$ cat src/rtl/lcd_hex_writer_if.sv
// Strobe/byte/done bundle between lcd_hex_writer and the downstream i2c_master.
// The "master" modport is the writer side, the "slave" modport is the i2c_master side.
interface lcd_hex_writer_if;
  logic       i2c_write;
  logic       i2c_send;
  logic       i2c_start;
  logic       i2c_end;
  logic [7:0] i2c_byte;
  logic       i2c_done;

  modport master (
    output i2c_write, i2c_send, i2c_start, i2c_end, i2c_byte,
    input  i2c_done
  );

  modport slave (
    input  i2c_write, i2c_send, i2c_start, i2c_end, i2c_byte,
    output i2c_done
  );
endinterface

$ cat src/rtl/lcd_hex_writer.sv
// Writes a 16-bit value to an I2C character LCD as 4 uppercase hex digits, one i2c_master op at a time.
// Optional feature macro LCD_LABEL_EN: prefix the digits with the two LABEL characters.
module lcd_hex_writer #(
  parameter logic [7:0]  LCD_ADDR    = 8'h7c,
  parameter logic [6:0]  CURSOR_POS  = 7'h00,
  parameter int unsigned GUARD_CYC   = 2,
  parameter int unsigned TIMEOUT_CYC = 4096,
  parameter logic [15:0] LABEL       = 16'h583d
) (
  input  logic             clk,
  input  logic             res,
  input  logic             init_done,
  input  logic             update,
  input  logic [15:0]      value,
  output logic             busy,
  output logic             err,
  lcd_hex_writer_if.master bus
);

`ifdef LCD_LABEL_EN
  localparam int N_LABEL = 2;
`else
  localparam int N_LABEL = 0;
`endif
  // Steps: 0 START, 1 addr, 2 8'h80, 3 cursor, 4 END, 5 START, 6 addr, 7 8'h40, 8.. data, last END.
  localparam logic [3:0] LAST_STEP = 4'(12 + N_LABEL);

  typedef enum logic [1:0] {OP_START, OP_END, OP_BYTE} op_t;
  typedef enum logic [1:0] {S_IDLE, S_ISSUE, S_GUARD, S_WAIT} state_t;

  state_t      state;
  logic [3:0]  step;
  logic        pending;
  logic [15:0] pend_val;
  logic [15:0] cur_val;
  logic        issue_send;
  logic [7:0]  guard_cnt;
  logic [15:0] wait_cnt;

  logic [3:0]  nxt_step;
  logic [2:0]  data_idx;
  logic [7:0]  chars [8];
  op_t         nxt_op;
  logic [7:0]  nxt_byte;
  logic        start_seq;

  function automatic logic [7:0] hex_char(input logic [3:0] n);
    return (n < 4'd10) ? 8'h30 + {4'h0, n} : 8'h37 + {4'h0, n};
  endfunction

  assign nxt_step  = step + 4'd1;
  // Without a label the data index starts at 2, skipping the two label slots.
  assign data_idx  = 3'(nxt_step - 4'd6 - 4'(N_LABEL));
  assign start_seq = (state == S_IDLE) && (pending || update) && init_done;

  always_comb begin
    chars[0] = LABEL[15:8];
    chars[1] = LABEL[7:0];
    chars[2] = hex_char(cur_val[15:12]);
    chars[3] = hex_char(cur_val[11:8]);
    chars[4] = hex_char(cur_val[7:4]);
    chars[5] = hex_char(cur_val[3:0]);
    chars[6] = 8'h00;
    chars[7] = 8'h00;
  end

  // Decode of the step that follows the current one; only consulted when leaving WAIT.
  always_comb begin
    // NOTE: every output gets a default first so no path leaves it unassigned (no latch).
    nxt_op   = OP_BYTE;
    nxt_byte = 8'h00;
    if (nxt_step == 4'd5)
      nxt_op = OP_START;
    else if (nxt_step == 4'd4 || nxt_step == LAST_STEP)
      nxt_op = OP_END;
    else if (nxt_step == 4'd1 || nxt_step == 4'd6)
      nxt_byte = LCD_ADDR;
    else if (nxt_step == 4'd2)
      nxt_byte = 8'h80;
    else if (nxt_step == 4'd3)
      nxt_byte = {1'b1, CURSOR_POS};
    else if (nxt_step == 4'd7)
      nxt_byte = 8'h40;
    else
      nxt_byte = chars[data_idx];
  end

  always_ff @(posedge clk) begin
    if (!res) begin
      state         <= S_IDLE;
      step          <= 4'd0;
      pending       <= 1'b0;
      pend_val      <= 16'h0000;
      cur_val       <= 16'h0000;
      issue_send    <= 1'b0;
      guard_cnt     <= 8'd0;
      wait_cnt      <= 16'd0;
      busy          <= 1'b0;
      err           <= 1'b0;
      bus.i2c_write <= 1'b0;
      bus.i2c_send  <= 1'b0;
      bus.i2c_start <= 1'b0;
      bus.i2c_end   <= 1'b0;
      bus.i2c_byte  <= 8'h00;
    end else begin
      // NOTE: non-blocking throughout; strobes default low so each lasts exactly one cycle.
      bus.i2c_write <= 1'b0;
      bus.i2c_send  <= 1'b0;
      bus.i2c_start <= 1'b0;
      bus.i2c_end   <= 1'b0;

      unique case (state)
        S_IDLE: begin
          if (start_seq) begin
            cur_val       <= update ? value : pend_val;
            pending       <= 1'b0;
            err           <= 1'b0;
            busy          <= 1'b1;
            step          <= 4'd0;
            bus.i2c_start <= 1'b1;
            issue_send    <= 1'b0;
            state         <= S_ISSUE;
          end
        end

        S_ISSUE: begin
          if (issue_send) begin
            bus.i2c_send <= 1'b1;
            issue_send   <= 1'b0;
          end else begin
            guard_cnt <= 8'd0;
            state     <= S_GUARD;
          end
        end

        // The master's done still reflects the previous op for a cycle after a strobe.
        S_GUARD: begin
          if (guard_cnt == 8'(GUARD_CYC - 1)) begin
            wait_cnt <= 16'd0;
            state    <= S_WAIT;
          end else begin
            guard_cnt <= guard_cnt + 8'd1;
          end
        end

        S_WAIT: begin
          if (bus.i2c_done) begin
            if (step == LAST_STEP) begin
              busy  <= 1'b0;
              state <= S_IDLE;
            end else begin
              step  <= nxt_step;
              state <= S_ISSUE;
              case (nxt_op)
                OP_START: bus.i2c_start <= 1'b1;
                OP_END:   bus.i2c_end   <= 1'b1;
                default: begin
                  bus.i2c_write <= 1'b1;
                  bus.i2c_byte  <= nxt_byte;
                  issue_send    <= 1'b1;
                end
              endcase
            end
          end else if (wait_cnt == 16'(TIMEOUT_CYC - 1)) begin
            err     <= 1'b1;
            busy    <= 1'b0;
            pending <= 1'b0;
            state   <= S_IDLE;
          end else begin
            wait_cnt <= wait_cnt + 16'd1;
          end
        end

        default: state <= S_IDLE;
      endcase

      // Placed after the FSM so an update always lands in the buffer, even on a timeout cycle.
      if (update && !start_seq) begin
        pend_val <= value;
        pending  <= 1'b1;
      end
    end
  end

endmodule
$ cat src/flat_wrapper.sv
// flat-port wrapper written by rule: the top's interface ports become plain ports
module lcd_hex_writer_flat 
#(
  parameter logic [7:0]  LCD_ADDR    = 8'h7c,
  parameter logic [6:0]  CURSOR_POS  = 7'h00,
  parameter int unsigned GUARD_CYC   = 2,
  parameter int unsigned TIMEOUT_CYC = 4096,
  parameter logic [15:0] LABEL       = 16'h583d
)
  (clk, res, init_done, update, value, busy, err, bus_i2c_write, bus_i2c_send, bus_i2c_start, bus_i2c_end, bus_i2c_byte, bus_i2c_done);
  lcd_hex_writer_if bus_i ();
  input  logic clk;
  input  logic res;
  input  logic init_done;
  input  logic update;
  input  logic [15:0] value;
  output logic busy;
  output logic err;
  output wire logic [$bits(bus_i.i2c_write)-1:0] bus_i2c_write;
  output wire logic [$bits(bus_i.i2c_send)-1:0] bus_i2c_send;
  output wire logic [$bits(bus_i.i2c_start)-1:0] bus_i2c_start;
  output wire logic [$bits(bus_i.i2c_end)-1:0] bus_i2c_end;
  output wire logic [$bits(bus_i.i2c_byte)-1:0] bus_i2c_byte;
  input wire logic [$bits(bus_i.i2c_done)-1:0] bus_i2c_done;
  assign bus_i2c_write = bus_i.i2c_write;
  assign bus_i2c_send = bus_i.i2c_send;
  assign bus_i2c_start = bus_i.i2c_start;
  assign bus_i2c_end = bus_i.i2c_end;
  assign bus_i2c_byte = bus_i.i2c_byte;
  assign bus_i.i2c_done = bus_i2c_done;
  lcd_hex_writer #(.LCD_ADDR(LCD_ADDR), .CURSOR_POS(CURSOR_POS), .GUARD_CYC(GUARD_CYC), .TIMEOUT_CYC(TIMEOUT_CYC), .LABEL(LABEL)) u_core (.clk(clk), .res(res), .init_done(init_done), .update(update), .value(value), .busy(busy), .err(err), .bus(bus_i));
endmodule
$ cat config.mk
export PLATFORM = asap7
export DESIGN_NAME = lcd_hex_writer_flat
export DESIGN_NICKNAME = d
export VERILOG_FILES = /design/src/rtl/lcd_hex_writer_if.sv /design/src/rtl/lcd_hex_writer.sv /design/src/flat_wrapper.sv
export SDC_FILE = /design/constraint.sdc
export NUM_CORES = 1
export LEC_CHECK = 0
export BUFFER_PORTS_ARGS = -buffer_cell BUFx2_ASAP7_75t_R
export CORE_MARGIN = 1.2
export CORE_UTILIZATION = 50
export CORNER = BC
export CTS_BUF_LIST = BUFx4_ASAP7_75t_R
export CTS_CLUSTER_DIAMETER = 15
export DETAILED_ROUTE_END_ITERATION = 8
export GPL_TIMING_DRIVEN = 0
export HOLD_SLACK_MARGIN = 5.0
export PLACE_DENSITY = 0.73
export SETUP_SLACK_MARGIN = 20.0
export SYNTH_ARGS = -nofsm -noshare
export SYNTH_HDL_FRONTEND = slang
export SYNTH_SLANG_ARGS = --single-unit
$ cat constraint.sdc
# times in ps, capacitances in fF
create_clock -name clk -period 260 [get_ports clk]
set_clock_uncertainty 15 [all_clocks]
set_input_delay 26 -clock clk [delete_from_list [all_inputs] [get_ports clk]]
set_output_delay 26 -clock clk [all_outputs]
set_load 2 [all_outputs]
==> out/metrics.yaml, run 1 <==
cts.sinks: 78
dp_hpwl_um: 860
first_pass_iters: 4
first_iter_violations: 109
min_period_over_period_pct: 91.8
fill_cells: 651
fin_tns_setup_ps: 0
clock_latency_ps: 48
grt.overflow.total: 0
grt_pass1_vias: 4414
cp_slowest_cell: "DFFHQNx2"
cp.required_ps: 285
hp-start: "value[13]"
track_usage_pct: 8.38
cap_violations: 0
synth_warnings: 1
power_density_mw_per_mm2: 15900
die_y_um: 13.6
yosysTopAreaCellShare_pct: 36.5
p_leak_uw: 0.0497
cts_max_path_buffers: 2
detail_route.wl_per_cell_um: 1.77
die_area_um2: 184
synth_area_leaders: "DFFHQNx1 36%, OA211x2 9.5%, AO21x1 6.6%"
ioPinCount: 35
reg2reg_setup_slack_ps: 21
antenna_cells: 0
ys_seq_area_share_pct: 36.5
slew_headroom_pct: 82.7
ys_ff_latch: 78
critPathCaptureType: "register"
reg2reg_from: "u_core.wait_cnt[1]$_SDFFE_PN0P_"
syn_nets: 526
dp_slack_ps: -9.93
drv_slew: 0
grt_max_degree: 14
syn_area_um2: 62.3
core_area_um2: 120
async_flop_share_pct: 0
via_count: 4792
ant_nets: 0
drive_gt1_share_pct: 46.9
numCtsBuffers: 9
worst_slew_pin_slew_ps: 55.5
syn_inst: 505
ys_types: 33
drc: 0
crit_arrival_ps: 264
setup-violations-final: 0
worst-setup-path-type: "reg -> reg"
die_x_um: 13.6
routed_wirelength_um: 1240
yosysTopAreaCell: "DFFHQNx1"
cts-root-buf: "BUFx4"
syn_avg_cell_area_um2: 0.123
rsz0062_at_grt: "true"
ir_worst_vdd_v: 0.00690
yosys_most_used_dff: "DFFHQNx1"
via_per_inst: 6.87
final_nets: 634
cts_tree: "built"
cp_max_fo: 10
start_util_pct: 51.9
cts_max_level: 3
areaGrowthSynthToFinish_pct: 18.2
critPathLaunch: "u_core.wait_cnt[1]$_SDFFE_PN0P_"
max_freq_ghz: 4.19
path_cells: "OR4x2 > OR4x2 > OR4x2 > AND2x4 > BUFx12f > NAND3x2 > AND3x2"
io_buffers: 33
hold_viol_final: 0
critPathTopFamily: "simple AND/OR/NAND/NOR gates"
path_common_cell: "OR4x2"
grt_pass1_wl_um: 2010
slowest_delay_ps: 44
core.rowCount: 40
critPathLaunchType: "register"
post-route-min-period_ps: 239
path_buf_inv: 1
hold_path_class: "in -> reg"
gp_congestion: 0.549
clk_pin_slew_ps: 19
status: "completed"
fin_ws_ps: 21.4
## metal layers
layer	track usage [%]	vias to the layer above	wire length, µm
M2	20.5	2570	518
M7	0	-	0
M1	-	1977	-
M5	2.64	0	32
M6	0	0	0
M4	2.08	27	105
M3	15.8	218	580
## cell families (layout without fill, tap and decap cells)
logic type	count (synthesis)	count (layout)	share of synthesized area, %
simple gates	180	180	26.7
compound gates	161	161	27.2
flops	78	78	36.5
buf+inv	75	188	6.78
xor+xnor	11	11	2.83
## metrics by stage
step / cells / hold WS [ps] / power [µW] / util, % / instance area (µm²)
final: 698 / 7.30 / 1170 / 61.4 / 73.7
after global routing: 698 / 5.39 / 1210 / 61.4 / 73.7
after CTS: 686 / 5.25 / 1170 / 60.4 / 72.6
after detailed placement: 618 / 31.3 / 892 / 55.8 / 67.1
after global placement: 618 / 30.7 / 889 / 55.8 / 67.1
after floorplan: 505 / 12.0 / 849 / - / 62.3
## sequential cells by signal, summed over array words and instances, names as in the netlist, 2 cells and up
| signal | count |
|---|---|
| u_core.pend_val | 16 |
| u_core.step | 4 |
| u_core.bus.i2c_byte | 8 |
| u_core.cur_val | 16 |
| u_core.state | 2 |
| u_core.wait_cnt | 16 |
| u_core.guard_cnt | 8 |
## Yosys cell counts (11+ instances only)
| cell | count |
|---|---|
| AND3x1 | 30 |
| AO21x1 | 47 |
| NOR2x1 | 33 |
| OA21x2 | 38 |
| AND2x2 | 21 |
| OA211x2 | 51 |
| INVx1 | 50 |
| OR2x2 | 19 |
| NAND2x1 | 41 |
| DFFHQNx1 | 78 |
| BUFx2 | 22 |
| AOI21x1 | 11 |
## worst paths after layout
check / endpoint / depth (start not counted)
hold / removal: u_core.pend_val[13]$_SDFFE_PN0P_ / 4
setup / recovery: u_core.wait_cnt[15]$_SDFFE_PN0P_ / 7
setup reg to reg: u_core.wait_cnt[15]$_SDFFE_PN0P_ / 7
hold reg to reg: u_core.bus.i2c_byte[1]$_SDFFE_PN0P_ / 2
## power by group
group	switching [µW]	internal [µW]
clock network	171	104
registers	34.0	513
logic	163	187
## worst register-to-register path, stage delays in order, from the launching register on
cell and delay, ps:
DFFHQNx2 44, OR4x2 35, OR4x2 33, OR4x2 37, AND2x4 19, BUFx12f 18
NAND3x2 9, AND3x2 21
## area by class of cell
class                           count  area, µm²  share of cell area (%)
Clock buffer                       10       1.02                    1.38
Buffer                             25       2.04                    2.77
Tap cell                           80       2.33                    3.16
Clock inverter                      6      0.452                   0.613
Inverter                           50       2.20                    2.99
Timing Repair Buffer               97       7.35                    9.97
Multi-Input combinational cell    352       35.6                    48.2
Sequential cell                    78       22.8                    30.9
## timing repair
action                                 4_1_cts  5_1_grt
resized for setup                            2        2
setup buffers                               12        3
hold buffers                                40        9
endpoints found under the hold margin       38        9
cloned                                       0        0
setup endpoints to repair                   19       12
pin swaps                                    5        3
## cell usage in the layout (no fill, tap or decap), types with 3 or more instances in the layout
cell type,instances
INVx2,3
AND3x1,30
BUFx2,104
BUFx3,16
OA21x2,38
NAND2x1,41
OAI21x1,6
OR2x2,19
OR3x1,8
AOI21x1,11
OR4x2,4
DFFHQNx1,77
AO21x1,46
INVx1,49
AND2x2,21
OA211x2,51
NOR2x1,33
XOR2x2,3
AND4x1,8
XNOR2x2,8
OR4x1,6
AO32x1,3
BUFx4,10
Power figures use the tool's default switching activity.
==> run 2: changes to the inputs <==
--- a/config.mk
+++ b/config.mk
@@ -6,7 +6,6 @@
 export NUM_CORES = 1
 export LEC_CHECK = 0
 export BUFFER_PORTS_ARGS = -buffer_cell BUFx2_ASAP7_75t_R
-export CORE_MARGIN = 1.2
 export CORE_UTILIZATION = 50
 export CORNER = BC
 export CTS_BUF_LIST = BUFx4_ASAP7_75t_R
@@ -19,3 +18,4 @@
 export SYNTH_ARGS = -nofsm -noshare
 export SYNTH_HDL_FRONTEND = slang
 export SYNTH_SLANG_ARGS = --single-unit
+export TNS_END_PERCENT = 1
==> run 2 against run 1 <==
Compared with the run above:
- global-route usage rose by 0.30 points
- clock power fell by 4%
- sequential share of layout area rose by 0.53 points
- die area fell by 5.8%
- largest cell class unchanged
- non-clock buffer count fell by 14
- routed wire length fell by 0.73%
- highest routed layer unchanged
- critical path depth did not move
- core utilization fell by 2.5 points
==> out/metrics.yaml, run 2 (synthesis results as in run 1) <==
clock_latency_ps: 48  # about the same
gp_congestion: 0.532  # -3.1%
slowest_delay_ps: 44  # about the same
first_pass_iters: 4  # unchanged
max_freq_ghz: 4.15  # -0.98%
core.rowCount: 41  # +2.5%
cts-root-buf: "BUFx4"
crit_arrival_ps: 265  # +2 ps
cap_violations: 0  # unchanged
reg2reg_from: "u_core.wait_cnt[1]$_SDFFE_PN0P_"
drv_slew: 0  # unchanged
grt_pass1_wl_um: 2010  # about the same
antenna_cells: 0  # unchanged
ir_worst_vdd_v: 0.00671  # -2.8%
grt_pass1_vias: 4342  # -1.6%
dp_hpwl_um: 871  # +1.2%
cts_max_level: 3  # unchanged
grt.overflow.total: 0  # unchanged
final_area_um2: 72.5  # -1.7%
detail_route.wl_per_cell_um: 1.79  # +1.0%
fin_util_pct: 58.9  # -2.5 points
cts_max_path_buffers: 2  # unchanged
min_period_over_period_pct: 92.7  # +0.91 points
die_y_um: 13.2  # -2.9%
io_buffers: 33  # unchanged
fin_total_pwr_uw: 1160  # -1.4%
areaGrowthSynthToFinish_pct: 16.3
critPathCaptureType: "register"
worst_slew_pin_slew_ps: 54.8  # -0.751 ps
critPathLaunchType: "register"
cts_tree: "built"
post-route-min-period_ps: 241  # +2.37 ps
path_common_cell: "OR4x2"
hp-start: "value[0]"
grt_max_degree: 13  # -1
track_usage_pct: 8.69  # +0.30 points
top_regs: "u_core.cur_val: 16 flops, u_core.pend_val: 16 flops, u_core.wait_cnt: 16 flops"
path_cells: "OR4x2 > OR4x2 > OR4x2 > AND2x4 > BUFx12f > NAND3x2 > AND3x2"
drc: 0  # unchanged
numCtsBuffers: 9  # unchanged
post_dp_cell_area_um2: 67.1  # about the same
ioPinCount: 35  # unchanged
final_common_cell: "BUFx2"
slew_headroom_pct: 82.9  # +0.23 points
start_util_pct: 50.6  # -1.3 points
die_area_um2: 173  # -5.8%
core_area_um2: 123  # +2.5%
power_density_mw_per_mm2: 15900  # +0.30%
status: "completed"
cp_max_fo: 10  # unchanged
cts.sinks: 78  # unchanged
cp_slowest_cell: "DFFHQNx2"
ant_nets: 0  # unchanged
p_leak_uw: 0.0485  # -2.3%
setup-violations-final: 0  # unchanged
via_per_inst: 6.93  # +0.98%
clk_pin_slew_ps: 20  # about the same
via_count: 4756  # -0.75%
hold_path_class: "in -> reg"
final_nets: 620  # -2.2%
cp.required_ps: 285  # about the same
worst-setup-path-type: "reg -> reg"
rsz0062_at_grt: "true"
die_x_um: 13.2  # -2.9%
drive_gt1_share_pct: 45.7  # -1.2 points
layout_common_cells: "94 x BUFx2, 77 x DFFHQNx1, 51 x OA211x2"
critPathLaunch: "u_core.wait_cnt[1]$_SDFFE_PN0P_"
first_iter_violations: 90  # -17%
routed_wirelength_um: 1230  # -0.73%
hold_viol_final: 0  # unchanged
[run 2: final timing paths]
path | end | cells after the start | slack [ps]
setup / recovery | u_core.wait_cnt[15]$_SDFFE_PN0P_ | 7 | 19
hold / removal | u_core.pend_val[0]$_SDFFE_PN0P_ | 4 | 6
setup reg to reg | u_core.wait_cnt[15]$_SDFFE_PN0P_ | 7 | 19
hold reg to reg | u_core.bus.i2c_byte[1]$_SDFFE_PN0P_ | 2 | 31
[run 2: through the flow]
step                hold WS, ps  instances  worst slack, ps  setup TNS, ps
floorplan                  12.0        505             1.83              0
global placement           30.8        620            -8.36          -56.0
detailed placement         31.6        620            -9.84          -71.1
CTS                        5.05        682             18.8              0
global route               5.19        686             15.6              0
finish                     6.03        686             19.0              0
[run 2: layout make-up]
type	instances	area [µm²]
plain buffers	25	2.04
clock buffers	10	1.02
clock inverters	6	0.394
fillers	667	50.7
inverters	50	2.20
multi-input cells	352	35.4
flip-flops and latches	78	22.8
well taps	82	2.39
repair buffers	83	6.27
[run 2: worst max-delay path, delay by kind of cell (launching register included)]
| family | cells | cell delay (ps) |
|---|---|---|
| buf+inv | 1 | 16 |
| flops | 1 | 44 |
| simple gates | 6 | 155 |
[run 2: routing by layer]
metal  GRT usage, %  vias up  wire length [µm]
M2             20.9     2563               518
M6                0        0                 0
M3             16.9      219               588
M7                0        -                 0
M5             2.52        0                28
M4             2.20       25                91
M1                -     1949                 -
[run 2: repair_timing]
item / CTS / global route
endpoints found under the setup margin: 20 / 13
hold buffers: 36 / 3
gates resized for setup: 2 / 2
pin swaps: 3 / 2
setup buffers: 10 / 1
hold endpoints to repair: 38 / 3
[run 2: power breakdown]
part / total [µW] / switching, µW / internal (µW)
clock network: 263 / 162 / 101
logic: 345 / 163 / 182
registers: 548 / 34.3 / 514
total: 1160 / 359 / 797
==> run 3: changes to the inputs <==
--- a/config.mk
+++ b/config.mk
@@ -5,7 +5,7 @@
 export SDC_FILE = /design/constraint.sdc
 export NUM_CORES = 1
 export LEC_CHECK = 0
-export BUFFER_PORTS_ARGS = -buffer_cell BUFx2_ASAP7_75t_R
+export BUFFER_PORTS_ARGS = -buffer_cell BUFx4_ASAP7_75t_R
 export CORE_UTILIZATION = 50
 export CORNER = BC
 export CTS_BUF_LIST = BUFx4_ASAP7_75t_R
==> run 3 against run 2 <==
Compared with the run above:
- via count is 0.32% lower
- power increased by 0.92%
- cell area rose by 1.3%
- die area unchanged
- critical endpoint is now u_core.wait_cnt[2]$_SDFFE_PN0P_
- cell count down 0.15%
- core utilization increased by 0.77 points
- first-iteration DRC count is 27% lower
- routed wire length down 0.57%
- clock power increased by 2%
- register-to-register slack worse by 3 ps
- critical path depth did not move
- largest cell class unchanged
- sequential power about the same
==> out/metrics.yaml, run 3 (synthesis results as in run 1) <==
p_leak_uw: 0.0498  # +2.8%
max_freq_ghz: 4.10  # -1.2%
drive_gt1_share_pct: 45.3  # -0.42 points
wl_m2_um: 535  # +3.3%
areaGrowthSynthToFinish_pct: 17.8
min_period_over_period_pct: 93.8  # +1.1 points
start_util_pct: 50.6  # unchanged
die_area_um2: 173  # unchanged
cap_violations: 0  # unchanged
cts_tree: "built"
layout_common_cells: "77 x DFFHQNx1, 56 x BUFx2, 51 x OA211x2"
ioPinCount: 35  # unchanged
drv_slew: 0  # unchanged
m3WireLength_um: 568  # -3.4%
first_iter_violations: 66  # -27%
track_usage_pct: 8.78  # +0.089 points
fin_util_pct: 59.6  # +0.77 points
die_y_um: 13.2  # unchanged
cp_slowest_cell: "DFFHQNx1"
path_cells: "OR4x2 > OR4x2 > OR4x2 > AND2x4 > BUFx12f > NAND2x1 > AND3x1"
core_area_um2: 123  # unchanged
critPathCaptureType: "register"
via_per_inst: 6.92  # -0.17%
critPathLaunchType: "register"
cp_max_fo: 7  # -3
detail_route.wl_per_cell_um: 1.78  # -0.43%
ir_worst_vdd_v: 0.00783  # +17%
die_x_um: 13.2  # unchanged
first_pass_iters: 2  # -2
worst_slew_pin_slew_ps: 54.4  # -0.354 ps
ant_nets: 0  # unchanged
slew_headroom_pct: 83.0  # +0.11 points
worst-setup-path-type: "reg -> reg"
io_buffers: 33  # unchanged
clock_latency_ps: 48  # about the same
core.rowCount: 41  # unchanged
grt.overflow.total: 0  # unchanged
via_count: 4741  # -0.32%
final_nets: 619  # -0.16%
dp_hpwl_um: 861  # -1.1%
grt_max_degree: 13  # unchanged
final_common_cell: "DFFHQNx1"
drc: 0  # unchanged
status: "completed"
r2r_cells: 7  # unchanged
routed_wirelength_um: 1220  # -0.57%
grt_pass1_vias: 4534  # +4.4%
cts_max_level: 3  # unchanged
m4_wirelength_um: 83  # -8.8%
setup-violations-final: 0  # unchanged
crit_arrival_ps: 267  # +2 ps
grt_pass1_wl_um: 2020  # +0.65%
rsz0062_at_grt: "true"
hold_viol_final: 0  # unchanged
gp_congestion: 0.531  # -0.15%
clk_pin_slew_ps: 17  # -3 ps
post-route-min-period_ps: 244  # +2.95 ps
slowest_delay_ps: 42  # -2 ps
whs_ps: 6.94  # +0.908 ps
fill_cells: 631  # -5.4%
hold_path_class: "in -> reg"
cts.sinks: 78  # unchanged
path_common_cell: "OR4x2"
antenna_cells: 0  # unchanged
multi_input_area_um2: 35.4  # about the same
holdPathStages: 4  # unchanged
cts_max_path_buffers: 2  # unchanged
numCtsBuffers: 9  # unchanged
power_density_mw_per_mm2: 15900  # -0.39%
cts-root-buf: "BUFx4"
cp.required_ps: 283  # about the same
register_area_um2: 22.8  # unchanged
top_regs: "u_core.cur_val: 16 flops, u_core.pend_val: 16 flops, u_core.wait_cnt: 16 flops"
==> run 3: changes by cell type in the layout (fill, tap and decap cells not counted), moves of 2 or more <==
| cell | delta |
|---|---|
| BUFx2 | -38 |
| BUFx4 | +34 |
| BUFx3 | +4 |
| INVx2 | -2 |
| INVx3 | +2 |
==> run 3: path summary, 6_finish.rpt <==
path,from,endpoint,slack (ps)
worst max-delay path,u_core.wait_cnt[6]$_SDFFE_PN0P_,u_core.wait_cnt[2]$_SDFFE_PN0P_,16
worst min-delay path,bus_i2c_done,u_core.err$_SDFFE_PN0P_,7
worst max register to register,u_core.wait_cnt[6]$_SDFFE_PN0P_,u_core.wait_cnt[2]$_SDFFE_PN0P_,16
worst min register to register,u_core.bus.i2c_byte[0]$_SDFFE_PN0P_,u_core.bus.i2c_byte[0]$_SDFFE_PN0P_,31
==> run 3: area by class of cell <==
| cell class | instances | area share [%] |
|---|---|---|
| multi-input combinational | 352 | 48.2 |
| sequential | 78 | 31.0 |
| timing repair buffer | 82 | 9.83 |
| tap | 82 | 3.26 |
| inverter | 50 | 3.00 |
| buffer | 25 | 2.78 |
| clock buffer | 11 | 1.53 |
| clock inverter | 5 | 0.437 |
==> run 3: timing repair <==
item / CTS / global route
gates resized for setup: 2 / 2
cloned: 1 / 0
setup buffers: 8 / 6
endpoints found under the setup margin: 19 / 16
hold endpoints to repair: 37 / 0
hold buffers: 34 / 0
pin swaps: 5 / 5
==> run 3: critical path, delay by kind of cell, from the launching register on <==
kind | cells | cell delay [ps]
DFF | 1 | 42
and+or+nand+nor | 6 | 158
buffers and inverters | 1 | 17
==> run 3: through the flow <==
stage | area (µm²) | TNS [ps] | cells | total power, µW | setup WS (ps)
2_1_floorplan | 62.3 | 0 | 505 | 849 | 1.83
3_3_place_gp | 68.1 | -65.3 | 620 | 895 | -9.25
3_5_place_dp | 68.1 | -72.2 | 620 | 898 | -10.1
4_1_cts | 72.9 | 0 | 679 | 1170 | 11.8
5_1_grt | 73.4 | 0 | 685 | 1200 | 10.9
6_report | 73.4 | 0 | 685 | 1170 | 16.1
==> run 3: power by group <==
part / internal [µW] / switching [µW] / leakage, µW
sequential: 514 / 34.0 / 0.0128
clock: 108 / 159 / 0.00103
combinational: 188 / 163 / 0.0360
total: 811 / 356 / 0.0498
==> run 3: layer usage <==
| metal | GRT usage [%] | part of all wire, % | vias to the layer above |
|---|---|---|---|
| M1 | - | - | 1947 |
| M2 | 21.0 | 44 | 2569 |
| M3 | 16.7 | 47 | 197 |
| M4 | 2.20 | 6.8 | 28 |
| M5 | 3.13 | 2.7 | 0 |
| M6 | 0 | 0 | 0 |
| M7 | 0 | 0 | - |
